This design was run with a modified .lib file in place of the original IHP SG13G2 PDK's. Gate delays, capacitances and power were changed (see the excerpt below), so these are not the results of the original IHP SG13G2. The PDK's .lef, .gds and wire RC files are unchanged.

$ cat src/rtl/maquina_pintar_bandas_if.sv
// Player-facing bus of the lane painter: request/mode inputs from the pad
// synchroniser and the highlight/colour/hit outputs towards the painter.
interface maquina_pintar_bandas_if #(
    parameter int N_BANDAS = 5,
    parameter int COLOR_W  = 3,
    parameter int CNT_W    = 8
);
    localparam int IDX_W = (N_BANDAS > 1) ? $clog2(N_BANDAS) : 1;

    logic                inicio;
    logic                estatica_req;
    logic [N_BANDAS-1:0] banda_req;
    logic                modo;
    logic [COLOR_W-1:0]  color_banda;
    logic [COLOR_W-1:0]  color_res;
    logic [N_BANDAS:0]   salida;
    logic                hit_valid;
    logic [IDX_W-1:0]    hit_idx;
    logic [CNT_W-1:0]    aciertos;

    modport master (
        output inicio, estatica_req, banda_req, modo, color_banda,
        input  color_res, salida, hit_valid, hit_idx, aciertos
    );

    modport slave (
        input  inicio, estatica_req, banda_req, modo, color_banda,
        output color_res, salida, hit_valid, hit_idx, aciertos
    );
endinterface

$ cat src/rtl/maquina_pintar_bandas.sv
// Drum-lane paint FSM: debounces single-lane hits, drives a one-hot lane
// highlight plus colour code, and counts accepted hits (saturating).
// All outputs are registered and decoded from the next state.
module maquina_pintar_bandas #(
    parameter int N_BANDAS  = 5,
    parameter int COLOR_W   = 3,
    parameter int MIN_HOLD  = 2,
    parameter int PULSE_LEN = 8,
    parameter int CNT_W     = 8
) (
    input  logic                      clk,
    input  logic                      reset,
    maquina_pintar_bandas_if.slave    bus
);
    localparam int IDX_W  = (N_BANDAS > 1) ? $clog2(N_BANDAS) : 1;
    localparam int HOLD_W = (MIN_HOLD > 1) ? $clog2(MIN_HOLD) : 1;
    localparam int TMR_W  = $clog2(PULSE_LEN + 1);

    typedef enum logic [2:0] {INICIAL, PINTAR, ESTATICA, FILTRO, BANDA} estado_t;

    estado_t             estado_q, estado_d;
    logic [IDX_W-1:0]    cand_q, cand_d;
    logic [HOLD_W-1:0]   cnt_q, cnt_d;
    logic [TMR_W-1:0]    timer_q, timer_d;
    logic [N_BANDAS-1:0] armed_q, armed_d;
    logic                modo_q, modo_d;
    logic [IDX_W-1:0]    hit_idx_q, hit_idx_d;
    logic [CNT_W-1:0]    aciertos_q, aciertos_d;
    logic                hit_valid_q, hit_valid_d;
    logic [N_BANDAS:0]   salida_q, salida_d;
    logic [COLOR_W-1:0]  color_q, color_d;

    logic                req_onehot;
    logic [IDX_W-1:0]    req_idx;
    logic [N_BANDAS-1:0] cand_oh;

    // Decode whether exactly one lane is requested and which one
    always_comb begin
        req_onehot = 1'b0;
        req_idx    = '0;
        for (int i = 0; i < N_BANDAS; i++) begin
            if (bus.banda_req == (N_BANDAS'(1) << i)) begin
                req_onehot = 1'b1;
                req_idx    = IDX_W'(i);
            end
        end
    end

    assign cand_oh = N_BANDAS'(1) << cand_q;

    // Next-state, hit bookkeeping and Moore output decode of the next state
    always_comb begin
        estado_d    = estado_q;
        cand_d      = cand_q;
        cnt_d       = cnt_q;
        timer_d     = timer_q;
        modo_d      = modo_q;
        hit_idx_d   = hit_idx_q;
        aciertos_d  = aciertos_q;
        hit_valid_d = 1'b0;
        // any released lane becomes eligible again
        armed_d     = armed_q | ~bus.banda_req;

        case (estado_q)
            INICIAL: begin
                if (bus.inicio && !bus.estatica_req && bus.banda_req == '0) begin
                    estado_d   = PINTAR;
                    aciertos_d = '0;
                end
            end
            PINTAR: begin
                if (bus.estatica_req) begin
                    estado_d = ESTATICA;
                end else if (req_onehot && armed_q[req_idx]) begin
                    cand_d   = req_idx;
                    cnt_d    = '0;
                    estado_d = FILTRO;
                end
            end
            ESTATICA: begin
                if (!bus.estatica_req) estado_d = PINTAR;
            end
            FILTRO: begin
                if (bus.banda_req != cand_oh) begin
                    estado_d = PINTAR;
                    cnt_d    = '0;
                end else if (cnt_q == HOLD_W'(MIN_HOLD - 1)) begin
                    estado_d    = BANDA;
                    hit_valid_d = 1'b1;
                    hit_idx_d   = cand_q;
                    if (aciertos_q != '1) aciertos_d = aciertos_q + 1'b1;
                    modo_d      = bus.modo;
                    timer_d     = TMR_W'(PULSE_LEN);
                    // pulse mode: the held lane must be released before it can hit again
                    if (bus.modo) armed_d[cand_q] = 1'b0;
                end else begin
                    cnt_d = cnt_q + 1'b1;
                end
            end
            BANDA: begin
                if (modo_q) begin
                    if (timer_q == TMR_W'(1)) estado_d = PINTAR;
                    else                      timer_d  = timer_q - 1'b1;
                end else if (bus.banda_req != cand_oh) begin
                    estado_d = PINTAR;
                end
            end
            default: estado_d = INICIAL;
        endcase

        salida_d = '0;
        color_d  = '0;
        case (estado_d)
            PINTAR, FILTRO: color_d = '1;
            ESTATICA: begin
                salida_d[0] = 1'b1;
                color_d     = bus.color_banda;
            end
            BANDA:    salida_d = ((N_BANDAS + 1)'(1) << cand_d) << 1;
            default:  ;
        endcase
    end

    // State and registered outputs
    always_ff @(posedge clk or negedge reset) begin
        if (!reset) begin
            estado_q    <= INICIAL;
            cand_q      <= '0;
            cnt_q       <= '0;
            timer_q     <= '0;
            armed_q     <= '1;
            modo_q      <= 1'b0;
            hit_idx_q   <= '0;
            aciertos_q  <= '0;
            hit_valid_q <= 1'b0;
            salida_q    <= '0;
            color_q     <= '0;
        end else begin
            estado_q    <= estado_d;
            cand_q      <= cand_d;
            cnt_q       <= cnt_d;
            timer_q     <= timer_d;
            armed_q     <= armed_d;
            modo_q      <= modo_d;
            hit_idx_q   <= hit_idx_d;
            aciertos_q  <= aciertos_d;
            hit_valid_q <= hit_valid_d;
            salida_q    <= salida_d;
            color_q     <= color_d;
        end
    end

    assign bus.salida    = salida_q;
    assign bus.color_res = color_q;
    assign bus.hit_valid = hit_valid_q;
    assign bus.hit_idx   = hit_idx_q;
    assign bus.aciertos  = aciertos_q;
endmodule

$ cat src/flat_wrapper.sv
// flat-port wrapper written by rule: the top's interface ports become plain ports
module maquina_pintar_bandas_flat 
#(
    parameter int N_BANDAS  = 5,
    parameter int COLOR_W   = 3,
    parameter int MIN_HOLD  = 2,
    parameter int PULSE_LEN = 8,
    parameter int CNT_W     = 8
)
  (clk, reset, bus_inicio, bus_estatica_req, bus_banda_req, bus_modo, bus_color_banda, bus_color_res, bus_salida, bus_hit_valid, bus_hit_idx, bus_aciertos);
  maquina_pintar_bandas_if #(.N_BANDAS(N_BANDAS), .COLOR_W(COLOR_W), .CNT_W(CNT_W)) bus_i ();
  input  logic clk;
  input  logic reset;
  input wire logic [$bits(bus_i.inicio)-1:0] bus_inicio;
  input wire logic [$bits(bus_i.estatica_req)-1:0] bus_estatica_req;
  input wire logic [$bits(bus_i.banda_req)-1:0] bus_banda_req;
  input wire logic [$bits(bus_i.modo)-1:0] bus_modo;
  input wire logic [$bits(bus_i.color_banda)-1:0] bus_color_banda;
  output wire logic [$bits(bus_i.color_res)-1:0] bus_color_res;
  output wire logic [$bits(bus_i.salida)-1:0] bus_salida;
  output wire logic [$bits(bus_i.hit_valid)-1:0] bus_hit_valid;
  output wire logic [$bits(bus_i.hit_idx)-1:0] bus_hit_idx;
  output wire logic [$bits(bus_i.aciertos)-1:0] bus_aciertos;
  assign bus_i.inicio = bus_inicio;
  assign bus_i.estatica_req = bus_estatica_req;
  assign bus_i.banda_req = bus_banda_req;
  assign bus_i.modo = bus_modo;
  assign bus_i.color_banda = bus_color_banda;
  assign bus_color_res = bus_i.color_res;
  assign bus_salida = bus_i.salida;
  assign bus_hit_valid = bus_i.hit_valid;
  assign bus_hit_idx = bus_i.hit_idx;
  assign bus_aciertos = bus_i.aciertos;
  maquina_pintar_bandas #(.N_BANDAS(N_BANDAS), .COLOR_W(COLOR_W), .MIN_HOLD(MIN_HOLD), .PULSE_LEN(PULSE_LEN), .CNT_W(CNT_W)) u_core (.clk(clk), .reset(reset), .bus(bus_i));
endmodule
$ cat config.mk
export PLATFORM = ihp-sg13g2
export DESIGN_NAME = maquina_pintar_bandas_flat
export DESIGN_NICKNAME = d
export VERILOG_FILES = /design/src/rtl/maquina_pintar_bandas_if.sv /design/src/rtl/maquina_pintar_bandas.sv /design/src/flat_wrapper.sv
export SDC_FILE = /design/constraint.sdc
export NUM_CORES = 1
export LEC_CHECK = 0
export BUFFER_PORTS_ARGS = -buffer_cell sg13g2_buf_2
export CORE_MARGIN = 20
export CORE_UTILIZATION = 50
export DETAILED_ROUTE_END_ITERATION = 16
export HOLD_SLACK_MARGIN = 0.12
export LIB_FILES = /design/modified/sg13g2_stdcell_typ_1p20V_25C.lib
export PLACE_DENSITY = 0.78
export SLEW_MARGIN = 40
export SYNTH_ARGS = -nofsm -noshare
export SYNTH_HDL_FRONTEND = slang
export SYNTH_SLANG_ARGS = --single-unit
$ cat constraint.sdc
create_clock -name clk -period 4.19 [get_ports clk]
set_input_delay 0.838 -clock clk [delete_from_list [all_inputs] [get_ports clk]]
set_output_delay 0.838 -clock clk [all_outputs]
set_load 0.02 [all_outputs]
$ cat ihp-sg13g2_excerpts/config.mk
# Some lines of ihp-sg13g2/config.mk
# A value set with ?= is a default, which the design's own settings replace.
export DONT_USE_CELLS += \
sg13g2_lgcp_1 \
sg13g2_sighold \
sg13g2_slgcp_1 \
sg13g2_dfrbp_2
export MIN_ROUTING_LAYER    ?= Metal2
export MAX_ROUTING_LAYER    ?= Metal5
$ cat ihp-sg13g2_excerpts/tech.lef
# Some lines of ihp-sg13g2/lef/sg13g2_tech.lef
LAYER Metal1
  TYPE ROUTING ;
  DIRECTION HORIZONTAL ;
  PITCH 0.42 ;
  WIDTH 0.16 ;
END Metal1
LAYER Metal2
  TYPE ROUTING ;
  DIRECTION VERTICAL ;
  PITCH 0.48 ;
  WIDTH 0.20 ;
END Metal2
LAYER Metal3
  TYPE ROUTING ;
  DIRECTION HORIZONTAL ;
  PITCH 0.42 ;
  WIDTH 0.20 ;
END Metal3
LAYER Metal4
  TYPE ROUTING ;
  DIRECTION VERTICAL ;
  PITCH 0.48 ;
  WIDTH 0.20 ;
END Metal4
LAYER Metal5
  TYPE ROUTING ;
  DIRECTION HORIZONTAL ;
  PITCH 0.42 ;
  WIDTH 0.20 ;
END Metal5
# Some lines of ihp-sg13g2/lef/sg13g2_stdcell.lef
SITE CoreSite
  CLASS CORE ;
  SIZE 0.48 BY 3.78 ;
END CoreSite
$ cat ihp-sg13g2_excerpts/setRC.tcl
# Some lines of ihp-sg13g2/setRC.tcl
# kohm/um and pF/um, for estimates until the routed wires are extracted.
set_layer_rc -layer Metal2 -resistance 2.53519E-03 -capacitance 1.69121E-04
set_layer_rc -layer Metal3 -resistance 1.54329E-03 -capacitance 1.82832E-04
set_layer_rc -layer Metal4 -resistance 6.31424E-04 -capacitance 1.66454E-04
set_layer_rc -layer Metal5 -resistance 6.84051E-04 -capacitance 8.57431E-05
set_wire_rc -signal -resistance 2.07259E-03 -capacitance 1.73072E-04
set_wire_rc -clock -resistance 2.48603E-03 -capacitance 1.44812E-04
$ cat ihp-sg13g2_excerpts/modified/cells.lib
/* modified .lib: these are not the original PDK's values */
/* Excerpt of the modified library that the flow read. It holds, for a selection of cell families,
   the type with the most total area after synthesis. Some cells of the worst setup path after
   layout are included. Delay tables are given for some arcs of that path, cut to the rows and
   columns near its slews and loads. The other tables are samples, cut to their first index points.
   Everything else is left out. */
/* /design/modified/sg13g2_stdcell_typ_1p20V_25C.lib (modified) */
library (sg13g2_stdcell_typ_1p20V_25C) {
  delay_model : table_lookup;
  capacitive_load_unit (1,pf);
  leakage_power_unit : "1pW";
  time_unit : "1ns";
  voltage_unit : "1V";
  input_threshold_pct_fall : 50;
  input_threshold_pct_rise : 50;
  nom_voltage : 1.2;
  output_threshold_pct_fall : 50;
  output_threshold_pct_rise : 50;
  slew_lower_threshold_pct_fall : 20;
  slew_lower_threshold_pct_rise : 20;
  slew_upper_threshold_pct_fall : 80;
  slew_upper_threshold_pct_rise : 80;
  power_lut_template (POWER_7x7ds1) {
    variable_1 : input_transition_time;
    variable_2 : total_output_net_capacitance;
  }
  lu_table_template (TIMING_DELAY_7x7ds1) {
    variable_1 : input_net_transition;
    variable_2 : total_output_net_capacitance;
  }
  power_lut_template (passive_POWER_7x1ds1) {
    variable_1 : input_transition_time;
  }
  cell (sg13g2_a21o_1) {
    area : 12.7008;
    cell_leakage_power : 72.8162;
    pin (X) {
      direction : "output";
      function : "((A1*A2)+B1)";
      timing () {
        related_pin : "A1";
        timing_sense : positive_unate;
        timing_type : combinational;
        cell_rise (TIMING_DELAY_7x7ds1) {
          index_1 ("0.0186, 0.0966, 0.174");
          index_2 ("0.001, 0.0234, 0.039");
          values ( \
            "0.0848071, 0.159033, 0.205247", \
            "0.122475, 0.196832, 0.243024", \
            "0.14917, 0.224706, 0.270934" \
          );
        }
      }
    }
    pin (A1) {
      direction : "input";
      capacitance : 0.00260888;
    }
    pin (A2) {
      direction : "input";
      capacitance : 0.00269505;
    }
    pin (B1) {
      direction : "input";
      capacitance : 0.00252636;
    }
  }
  cell (sg13g2_and2_1) {
    area : 9.072;
    cell_leakage_power : 71.5572;
    pin (X) {
      direction : "output";
      function : "(A*B)";
    }
    pin (A) {
      direction : "input";
      capacitance : 0.00200862;
    }
    pin (B) {
      direction : "input";
      capacitance : 0.00200353;
    }
  }
  cell (sg13g2_and3_1) {
    area : 12.7008;
    pin (X) {
      direction : "output";
      function : "(A*B*C)";
      timing () {
        related_pin : "C";
        timing_sense : positive_unate;
        timing_type : combinational;
        cell_rise (TIMING_DELAY_7x7ds1) {
          index_1 ("0.0186, 0.0966, 0.174");
          index_2 ("0.001, 0.0234");
          values ( \
            "0.174013, 0.301368", \
            "0.22308, 0.351539", \
            "0.258197, 0.389119" \
          );
        }
      }
    }
    pin (A) {
      direction : "input";
      capacitance : 0.00200322;
    }
    pin (B) {
      direction : "input";
      capacitance : 0.00198638;
    }
    pin (C) {
      direction : "input";
      capacitance : 0.00199276;
    }
  }
  cell (sg13g2_buf_2) {
    area : 9.072;
    pin (X) {
      direction : "output";
      function : "A";
      timing () {
        related_pin : "A";
        timing_sense : positive_unate;
        timing_type : combinational;
        cell_fall (TIMING_DELAY_7x7ds1) {
          index_1 ("0.0186, 0.0966");
          index_2 ("0.001, 0.0468");
          values ( \
            "0.0763096, 0.15321", \
            "0.121661, 0.200186" \
          );
        }
      }
    }
    pin (A) {
      direction : "input";
      capacitance : 0.00230495;
    }
  }
  cell (sg13g2_buf_8) {
    area : 23.5872;
    cell_leakage_power : 457.175;
    pin (X) {
      direction : "output";
      function : "A";
    }
    pin (A) {
      direction : "input";
      capacitance : 0.00753789;
    }
  }
  cell (sg13g2_dfrbpq_1) {
    area : 48.9888;
    cell_leakage_power : 464.57;
    pin (Q) {
      direction : "output";
      function : "IQ";
      timing () {
        related_pin : "CLK";
        timing_sense : non_unate;
        timing_type : rising_edge;
        cell_rise (TIMING_DELAY_7x7ds1) {
          index_1 ("0.0186, 0.0966, 0.174");
          index_2 ("0.001, 0.0234, 0.039");
          values ( \
            "0.286051, 0.405447, 0.484716", \
            "0.354806, 0.475255, 0.554735", \
            "0.40178, 0.522008, 0.601468" \
          );
        }
      }
    }
    pin (CLK) {
      direction : "input";
      capacitance : 0.00254811;
      internal_power () {
        rise_power (passive_POWER_7x1ds1) {
          index_1 ("0.0186, 0.0966, 0.174");
          values ( \
            "0.0124829, 0.0120464, 0.0120762" \
          );
        }
      }
    }
    pin (D) {
      direction : "input";
      capacitance : 0.00130605;
    }
    pin (RESET_B) {
      direction : "input";
      capacitance : 0.00467973;
    }
    ff (IQ,IQN) {
      clear : "RESET_B'";
      clocked_on : "CLK";
      next_state : "D";
    }
  }
  cell (sg13g2_inv_1) {
    area : 5.4432;
    cell_leakage_power : 34.0217;
    pin (Y) {
      direction : "output";
      function : "!(A)";
      timing () {
        related_pin : "A";
        timing_sense : negative_unate;
        timing_type : combinational;
        cell_rise (TIMING_DELAY_7x7ds1) {
          index_1 ("0.0186, 0.0966");
          index_2 ("0.001, 0.0234");
          values ( \
            "0.0261172, 0.107819", \
            "0.0505884, 0.161771" \
          );
        }
      }
    }
    pin (A) {
      direction : "input";
      capacitance : 0.0031542;
    }
  }
  cell (sg13g2_mux2_1) {
    area : 18.144;
    cell_leakage_power : 238.949;
    pin (X) {
      direction : "output";
      function : "(!S*A0)+(S*A1)";
      timing () {
        related_pin : "A0";
        timing_sense : positive_unate;
        timing_type : combinational;
        cell_rise (TIMING_DELAY_7x7ds1) {
          index_1 ("0.0186, 0.0966");
          index_2 ("0.001, 0.0234, 0.039");
          values ( \
            "0.102647, 0.1944, 0.252074", \
            "0.148788, 0.240974, 0.298773" \
          );
        }
      }
    }
    pin (A0) {
      direction : "input";
      capacitance : 0.00258591;
    }
    pin (A1) {
      direction : "input";
      capacitance : 0.00268269;
    }
    pin (S) {
      direction : "input";
      capacitance : 0.00469679;
    }
  }
  cell (sg13g2_nand2_1) {
    area : 7.2576;
    cell_leakage_power : 64.9965;
    pin (Y) {
      direction : "output";
      function : "!(A*B)";
      timing () {
        related_pin : "A";
        timing_sense : negative_unate;
        timing_type : combinational;
        cell_rise (TIMING_DELAY_7x7ds1) {
          index_1 ("0.0186, 0.0966");
          index_2 ("0.001, 0.0234, 0.039");
          values ( \
            "0.0306693, 0.117261, 0.17563", \
            "0.0590026, 0.174843, 0.235293" \
          );
        }
      }
      internal_power () {
        related_pin : "B";
        rise_power (POWER_7x7ds1) {
          index_1 ("0.0186, 0.0966, 0.174");
          index_2 ("0.001, 0.0234");
          values ( \
            "0.00257032, 0.00276473", \
            "0.00236931, 0.00258536", \
            "0.0025226, 0.0025041" \
          );
        }
      }
    }
    pin (A) {
      direction : "input";
      capacitance : 0.00216445;
    }
    pin (B) {
      direction : "input";
      capacitance : 0.00223359;
    }
  }
  cell (sg13g2_nor2_1) {
    area : 7.2576;
    cell_leakage_power : 52.2418;
    pin (Y) {
      direction : "output";
      function : "!(A+B)";
    }
    pin (A) {
      direction : "input";
      capacitance : 0.00261498;
    }
    pin (B) {
      direction : "input";
      capacitance : 0.00251039;
    }
  }
  cell (sg13g2_nor4_2) {
    area : 21.7728;
    pin (Y) {
      direction : "output";
      function : "!(A+B+C+D)";
      timing () {
        related_pin : "A";
        timing_sense : negative_unate;
        timing_type : combinational;
        cell_rise (TIMING_DELAY_7x7ds1) {
          index_1 ("0.174, 0.3294");
          index_2 ("0.001, 0.0468, 0.078");
          values ( \
            "0.211573, 0.595683, 0.85133", \
            "0.242793, 0.643044, 0.899528" \
          );
        }
      }
    }
    pin (A) {
      direction : "input";
      capacitance : 0.00495264;
    }
    pin (B) {
      direction : "input";
      capacitance : 0.00491676;
    }
    pin (C) {
      direction : "input";
      capacitance : 0.00487797;
    }
    pin (D) {
      direction : "input";
      capacitance : 0.00475921;
    }
  }
  cell (sg13g2_o21ai_1) {
    area : 9.072;
    cell_leakage_power : 67.1192;
    pin (Y) {
      direction : "output";
      function : "!((A1+A2)*B1)";
      timing () {
        related_pin : "A2";
        timing_sense : negative_unate;
        timing_type : combinational;
        cell_fall (TIMING_DELAY_7x7ds1) {
          index_1 ("0.0966, 0.174, 0.3294");
          index_2 ("0.001, 0.0234, 0.039, 0.0648");
          values ( \
            "0.078207, 0.210926, 0.292196, 0.425233", \
            "0.0940891, 0.247065, 0.332187, 0.466919", \
            "0.112877, 0.305261, 0.400633, 0.544531" \
          );
        }
      }
      internal_power () {
        related_pin : "B1";
        rise_power (POWER_7x7ds1) {
          index_1 ("0.0186, 0.0966");
          index_2 ("0.001, 0.0234");
          values ( \
            "0.00243386, 0.00317192", \
            "0.00221345, 0.00283272" \
          );
        }
      }
    }
    pin (A1) {
      direction : "input";
      capacitance : 0.00269724;
    }
    pin (A2) {
      direction : "input";
      capacitance : 0.00267248;
    }
    pin (B1) {
      direction : "input";
      capacitance : 0.0025677;
    }
  }
  cell (sg13g2_or3_1) {
    area : 12.7008;
    cell_leakage_power : 69.4961;
    pin (X) {
      direction : "output";
      function : "(A+B+C)";
      timing () {
        related_pin : "A";
        timing_sense : positive_unate;
        timing_type : combinational;
        cell_fall (TIMING_DELAY_7x7ds1) {
          index_1 ("0.0966, 0.174");
          index_2 ("0.001, 0.0234, 0.039");
          values ( \
            "0.17917, 0.263281, 0.306098", \
            "0.200286, 0.285722, 0.328583" \
          );
        }
      }
    }
    pin (A) {
      direction : "input";
      capacitance : 0.00262017;
    }
    pin (B) {
      direction : "input";
      capacitance : 0.00255291;
    }
    pin (C) {
      direction : "input";
      capacitance : 0.00242711;
    }
  }
  cell (sg13g2_xnor2_1) {
    area : 14.5152;
    cell_leakage_power : 118.808;
    pin (Y) {
      direction : "output";
      function : "!(A^B)";
      timing () {
        related_pin : "A";
        timing_sense : non_unate;
        timing_type : combinational;
        cell_rise (TIMING_DELAY_7x7ds1) {
          index_1 ("0.0186, 0.0966");
          index_2 ("0.001, 0.0234");
          values ( \
            "0.0527642, 0.180823", \
            "0.0794797, 0.212026" \
          );
        }
      }
    }
    pin (A) {
      direction : "input";
      capacitance : 0.00427256;
    }
    pin (B) {
      direction : "input";
      capacitance : 0.00386712;
    }
  }
}
The following results are with the modified .lib, not the original.
# [Yosys cells after proc, flatten, opt, wreduce, memory -nomap -nowiden]
# Index checks and enable logic that the tools add are counted.
[word_totals] register_bits=38
[classes] n_addsub=3 magnitude_cmp=3 n_eq_ne=24 shifts=2 mux=51 bitwise=5 n_reduce_logical=15
[ops] op="3-bit 2-to-1 mux" count=13
[ops] op="8-bit 2-to-1 mux" count=4
[ops] op="5-bit 2-to-1 mux" count=5
[ops] op="1-bit 2-to-1 mux" count=16
[ops] op="4-bit 2-to-1 mux" count=4
[ops] op="8-bit case mux with 2 select lines" count=1
[ops] op="3-bit case mux with 5 select lines" count=1
[ops] op="3-bit by 2-bit equality test with 1-bit output (second input constant)" count=4
[ops] op="2-bit by 1-bit inequality test with 1-bit output (second input constant)" count=5
[ops] op="5-bit NOT" count=2
[ops] op="5-bit AND reduction" count=2
[ops] op="1-bit by 3-bit << shifter with 5-bit output (first input constant)" count=2
[ops] op="8-bit by 1-bit adder with 8-bit output (second input constant)" count=1
[ops] op="3-bit by 4-bit less-than comparator with 1-bit output (second input constant)" count=2
[ops] op="8-bit inequality test (second input constant)" count=1
[ops] op="4-bit case mux with 2 select lines" count=1
[ops] op="3-bit by 1-bit equality test with 1-bit output (second input constant)" count=2
[ops] op="3-bit equality test (second input constant)" count=2
[ops] op="2-bit inequality test (second input constant)" count=3
[ops] op="3-bit case mux with 2 select lines" count=1
[ops] op="3-bit AND reduction" count=2
[ops] op="2-bit nonzero test" count=3
[ops] op="5-bit bitwise AND" count=1
[ops] op="5-bit by 1-bit equality test with 1-bit output (second input constant)" count=1
[ops] op="other kinds (20)" count=24

# [Logic depth before layout (Yosys ltp)]
[depth] ltp_word=14 depth_mapped=9

# [Worst setup path before layout]
# No wires, ideal clock.
[synth_timing] kind="in2reg" from="in bus_banda_req[2]" to="reg u_core.salida_q[5] (netlist: u_core.bus.salida[5])" setup_time_ns=0.265 t_arrival_ns=2.192 required_ns=3.925 slack_ns=1.733 stages=9 path_buffers=1 path_cell_list="buf_8 > or3_1 > o21ai_1 > and3_1 > nor3_2 > or4_1 > a22oi_1 > inv_1 > nor4_2"
[synth_via] elab_chain_len=13 word_cells_on_any_way=33 classes_between="eq/ne (7); shift (1); mux (22); reduce/logical (3)"
[synth_rtl] item="start: declaration" line_no="flat_wrapper.sv:16" source="input wire logic [$bits(bus_i.banda_req)-1:0] bus_banda_req;"
[synth_rtl] item="5-bit by 2-bit equality test with 1-bit output" line_no="maquina_pintar_bandas.sv:42" source="if (bus.banda_req == (N_BANDAS'(1) << i)) begin"
[synth_rtl] item="1-bit 2-to-1 mux" line_no="maquina_pintar_bandas.sv:42"
[synth_rtl] item="2-bit 2-to-1 mux (2 in series)" line_no="maquina_pintar_bandas.sv:42"
[synth_rtl] item="3-bit 2-to-1 mux" line_no="maquina_pintar_bandas.sv:42"
[synth_rtl] item="1-bit binary-select mux with 3-bit select" line_no="maquina_pintar_bandas.sv:74" source="end else if (req_onehot && armed_q[req_idx]) begin"
[synth_rtl] item="1-bit 2-to-1 mux (not written as such)" line_no="maquina_pintar_bandas.sv:74"
[synth_rtl] item="1-bit logical AND" line_no="maquina_pintar_bandas.sv:74"
[synth_rtl] item="3-bit 2-to-1 mux (*)" line_no="maquina_pintar_bandas.sv:74"
[synth_rtl] item="3-bit 2-to-1 mux (*)" line_no="maquina_pintar_bandas.sv:72" source="if (bus.estatica_req) begin"
[synth_rtl] item="3-bit 2-to-1 mux (*)" line_no="maquina_pintar_bandas.sv:64" source="case (estado_q)"
[synth_rtl] item="net u_core.cand_d[0]" line_no="maquina_pintar_bandas.sv:22" source="logic [IDX_W-1:0] cand_q, cand_d;"
[synth_rtl] item="1-bit by 3-bit << shifter with 5-bit output (*)" line_no="maquina_pintar_bandas.sv:119" source="BANDA: salida_d = ((N_BANDAS + 1)'(1) << cand_d) << 1;"
[synth_rtl] item="5-bit 2-to-1 mux (*)" line_no="maquina_pintar_bandas.sv:113" source="case (estado_d)"
[synth_rtl] item="net u_core.salida_d[5]" line_no="maquina_pintar_bandas.sv:30" source="logic [N_BANDAS:0] salida_q, salida_d;"
[synth_rtl] item="end signal: assignment" line_no="maquina_pintar_bandas.sv:148" source="salida_q <= salida_d;"
[synth_rtl] item="end: declaration" line_no="maquina_pintar_bandas.sv:30"
# Mark *: on every way through the listed nets, which the timed path passes. The rest lies on a longest branch. The select of a mux whose other input is x is not followed.
# A chain may end at the register's enable or synchronous reset.

# [Worst setup path in the final report]
# Ends and elaborated chain as after synthesis.

# [Use of the excerpt's cells after synthesis]
[synth_cells_by_type] cell="dfrbpq_1" count=38 total_area_um2=1861.6
[synth_cells_by_type] cell="o21ai_1" count=39 total_area_um2=353.8
[synth_cells_by_type] cell="nand2_1" count=24 total_area_um2=174.2
[synth_cells_by_type] cell="a21o_1" count=9 total_area_um2=114.3
[synth_cells_by_type] cell="inv_1" count=18 total_area_um2=98.0
[synth_cells_by_type] cell="nor2_1" count=12 total_area_um2=87.1
[synth_cells_by_type] cell="xnor2_1" count=5 total_area_um2=72.6
[synth_cells_by_type] cell="buf_8" count=3 total_area_um2=70.8
[synth_cells_by_type] cell="and2_1" count=7 total_area_um2=63.5
[synth_cells_by_type] cell="and3_1" count=5 total_area_um2=63.5
[synth_cells_by_type] cell="nor4_2" count=2 total_area_um2=43.5
[synth_cells_by_type] cell="or3_1" count=3 total_area_um2=38.1
[synth_cells_by_type] cell="mux2_1" count=2 total_area_um2=36.3
[synth_cells_by_type] cell="buf_2" count=2 total_area_um2=18.1
[synth_cells_by_type] cell="other types (19)" count=60 total_area_um2=633.1
[synth_cells_by_type] cell="total" count=229 total_area_um2=3728.5

# [Cell delays on the worst setup path of the routed design]
# With extracted wires. A load is pins plus wire; the timer also models wire resistance, so a delay can differ from the table's value at that load.
[layout_launch] kind="in2reg" input_arrival_ns=0.8380
[layout_arcs] cell="buf_2" arc="A->X" edge_in_out="fall->fall" input_wire_delay_ns=0.0000 in_slew_ns=0.0001 load_cap_pF=0.0124 arc_delay_ns=0.0845 out_arrival_ns=0.9226
[layout_arcs] cell="buf_1" arc="A->X" edge_in_out="fall->fall" input_wire_delay_ns=0.0001 in_slew_ns=0.0383 load_cap_pF=0.0300 arc_delay_ns=0.1640 out_arrival_ns=1.0866
[layout_arcs] cell="or3_1" arc="A->X" edge_in_out="fall->fall" input_wire_delay_ns=0.0004 in_slew_ns=0.1234 load_cap_pF=0.0129 arc_delay_ns=0.2312 out_arrival_ns=1.3182
[layout_arcs] cell="o21ai_1" arc="A2->Y" edge_in_out="fall->rise" input_wire_delay_ns=0.0001 in_slew_ns=0.0710 load_cap_pF=0.0090 arc_delay_ns=0.1699 out_arrival_ns=1.4882
[layout_arcs] cell="and3_1" arc="C->X" edge_in_out="rise->rise" input_wire_delay_ns=0.0001 in_slew_ns=0.1556 load_cap_pF=0.0102 arc_delay_ns=0.3034 out_arrival_ns=1.7917
[layout_arcs] cell="nor3_2" arc="A->Y" edge_in_out="rise->fall" input_wire_delay_ns=0.0001 in_slew_ns=0.1058 load_cap_pF=0.0128 arc_delay_ns=0.1073 out_arrival_ns=1.8991
[layout_arcs] cell="nor4_2" arc="C->Y" edge_in_out="fall->rise" input_wire_delay_ns=0.0001 in_slew_ns=0.1272 load_cap_pF=0.0110 arc_delay_ns=0.2521 out_arrival_ns=2.1513
[layout_arcs] cell="o21ai_1" arc="A2->Y" edge_in_out="rise->fall" input_wire_delay_ns=0.0001 in_slew_ns=0.2195 load_cap_pF=0.0259 arc_delay_ns=0.2781 out_arrival_ns=2.4295
[layout_arcs] cell="nor4_2" arc="A->Y" edge_in_out="fall->rise" input_wire_delay_ns=0.0007 in_slew_ns=0.2176 load_cap_pF=0.0028 arc_delay_ns=0.2360 out_arrival_ns=2.6662
[layout_path_end] t_arrival_ns=2.6662 required_ns=4.2094 slack_ns=1.5432

The following results are with the modified .lib, not the original.
==> results.py <==
metrics = {
    "worst_setup_path": {
        "worstPathRequired_ns": 4.21,
        "worstPathMaxFanout": 8,
        "start_kind": "primary input",
        "setup.worst_path.end_class": "flop",
        "worst-endpoint-arrival_ns": 2.67,
        "criticalPathCategory": "primary input to flop",
    },
    "route": {
        "dr.pass1.iters": 4,
        "wl_per_cell_um": 24.49,
        "dr_total_vias": 1724,
        "drc_errors": 0,
        "drt-total-wl_um": 6783,
        "wirelength_metal2_um": 3663,
        "wl_metal3_um": 2970,
        "ant_nets": 0,
        "vias_per_cell": 6.224,
        "drt_iter0_markers": 108,
        "wl_metal4_um": 150,
    },
    "yosys": {
        "syn_inst": 229,
        "synth_area_sq_um": 3729,
        "ys.flop_type": "dfrbpq_1",
        "synth_cell_type_count": 33,
        "yosysWarnings": 1,
        "mappedNetlistNets": 242,
        "synth-seq-cells": 38,
        "synth.avg_cell_area_sq_um": 16.28,
        "yosysSeqAreaShare": 0.4993,
    },
    "timing": {
        "skew_ns": 0.005982,
        "drv_slew": 0,
        "tightest_slew_ns": 0.4382,
        "final_hold_viol_count": 0,
        "finalSetupViolations": 0,
        "period_share": 0.6317,
        "fmax_ghz": 0.3778,
        "drv_fanout": 0,
        "slew_headroom": 0.8252,
        "rsz0062_at_grt": "false",
        "finalCriticalPeriod_ns": 2.647,
        "fin_tns_setup_ns": 0,
    },
    "floorplanning": {
        "core_sq_um": 7145,
        "dieArea_sq_um": 15970,
        "tapCellCount": 0,
        "ioPinCount": 34,
        "start_util": 0.5218,
        "die_width_um": 126.4,
        "dieHeight_um": 126.4,
        "rows": 22,
    },
    "finish": {
        "finalNetCount": 290,
        "layout-drive-gt1-share": 0.1913,
        "stdcell_area_sq_um": 4153,
        "num_antenna_cells": 0,
        "fin_util": 0.5813,
        "syn_to_final_growth_pct": 11.39,
        "final_common_cell": "o21ai_1",
        "layout_common_cells": "o21ai_1, dfrbpq_1, buf_2, nand2_1, inv_1",
    },
    "clocking": {
        "clk_pin_slew_ns": 0.05,
        "root_buffer": "buf_4",
        "cts_tree": "built",
        "post-cts-setup-buffers": 0,
        "htree_levels": 3,
        "cts_buffers": 9,
        "clk_latency_ns": 0.29,
        "cts.sink_count": 38,
        "clk_path_buf_depth": 2,
        "cts_resized": 0,
        "postCtsHoldBufs": 0,
    },
    "global_route": {
        "grtUsageTotal": 0.06128,
        "grt_pass1_vias": 1727,
        "grt_overflow": 0,
        "antenna_found_initial": 0,
        "metal3_usage": 0.09542,
        "grt_max_degree": 9,
        "grt-busiest-layer": "Metal2",
        "use_metal2": 0.1576,
        "grt_pass1_wl_um": 10810,
        "grtUsagemetal4": 0,
    },
    "place": {
        "port_buffers": 33,
        "placed_area_sq_um": 4004,
        "dp_hpwl_um": 5448,
        "place.gp.congestion": 0.4780,
    },
    "power": {
        "power_density_nw_per_um2": 250.2,
        "p_leak_nw": 177.6,
        "ir_worst_vdd_mv": 2.179,
        "power_mw": 1.039,
    },
    "worst_hold_path": {
        "hold_path_class": "flop to flop",
    },
    "run": {
        "maxCapViolCount": 0,
    },
    "outcome": {
        "outcome": "complete, no violations",
    },
}
-- worst max-delay path, cell delays in order --
cell     delay [ns]
buf_2          0.08
buf_1          0.16
or3_1          0.23
o21ai_1        0.17
and3_1         0.30
nor3_2         0.11
nor4_2         0.25
o21ai_1        0.28
nor4_2         0.24
-- layout make-up --
cell class	count	area, sq um
fill	400	2992
clock buffer	11	148.8
inverter	19	105.2
sequential	38	1862
timing repair buffer	42	364.7
multi-input combinational	167	1673
-- cell families (layout without fill, tap and decap cells) --
family,after synthesis,in the layout,share of synthesized area
simple gates,101,101,0.2599
xor+xnor,6,6,0.02336
mux,2,2,0.009733
flops,38,38,0.4993
compound gates,58,58,0.1557
buf+inv,24,72,0.05207
-- final timing paths --
| path | startpoint | endpoint | slack [ns] | cells past startpoint |
|---|---|---|---|---|
| max | bus_banda_req[2] | u_core.bus.salida[5]$_DFF_PN0_ | 1.54 | 9 |
| min | u_core.bus.hit_idx[0]$_DFFE_PN0P_ | u_core.bus.hit_idx[0]$_DFFE_PN0P_ | 0.51 | 2 |
| max reg2reg | u_core.cand_q[0]$_DFF_PN0_ | u_core.bus.salida[5]$_DFF_PN0_ | 1.81 | 8 |
| min reg2reg | u_core.bus.hit_idx[0]$_DFFE_PN0P_ | u_core.bus.hit_idx[0]$_DFFE_PN0P_ | 0.51 | 2 |
| max in group asynchronous | reset | u_core.estado_q[1]$_DFF_PN0_ | 2.31 | 4 |
| min in group asynchronous | reset | u_core.bus.salida[2]$_DFF_PN0_ | 0.85 | 1 |
-- flip-flops by register name (all words and copies together) (netlist names) --
| name | count |
|---|---|
| u_core.armed_q | 5 |
| u_core.bus.color_res | 3 |
| u_core.bus.salida | 6 |
| u_core.cnt_q | 1 |
| u_core.bus.aciertos | 8 |
| u_core.timer_q | 4 |
| u_core.estado_q | 3 |
| u_core.bus.hit_valid | 1 |
| u_core.modo_q | 1 |
| u_core.cand_q | 3 |
| u_core.bus.hit_idx | 3 |
-- metal layers --
metal,part of all wire,up-vias
Metal1,-,923
Metal2,0.54,766
Metal3,0.44,35
Metal4,0.022,0
Metal5,0,-
-- metrics by stage --
stage,hold slack (ns),std cells,setup WS [ns]
after detailed placement,0.4844,266,1.245
after CTS,0.5118,277,1.579
after floorplan,0.4537,229,1.733
after global placement,0.4824,266,1.301
after global routing,0.5457,277,1.292
final,0.5116,277,1.543
-- synthesized netlist by cell type, types with 2 or more instances --
cell type / count / area share
a21o_1: 9 / 0.031
a21oi_1: 4 / 0.0097
a221oi_1: 3 / 0.012
a22oi_1: 3 / 0.0087
and2_1: 7 / 0.017
and3_1: 5 / 0.017
and4_1: 2 / 0.0078
buf_2: 2 / 0.0049
buf_8: 3 / 0.019
dfrbpq_1: 38 / 0.50
inv_1: 18 / 0.026
mux2_1: 2 / 0.0097
nand2_1: 24 / 0.047
nand2b_1: 7 / 0.017
nand3_1: 8 / 0.019
nand3b_1: 2 / 0.0068
nand4_1: 3 / 0.0088
nor2_1: 12 / 0.023
nor2b_1: 5 / 0.012
nor3_1: 7 / 0.017
nor3_2: 2 / 0.0088
nor4_1: 5 / 0.015
nor4_2: 2 / 0.012
o21ai_1: 39 / 0.095
or2_1: 2 / 0.0049
or2_2: 2 / 0.0058
or3_1: 3 / 0.010
xnor2_1: 5 / 0.019
-- report_power, final --
group / internal (mW) / switching, mW
clock: 0.162 / 0.0750
sequential: 0.613 / 0.0209
combinational: 0.0868 / 0.0808
Note: power is estimated with default switching activity, not from simulation.
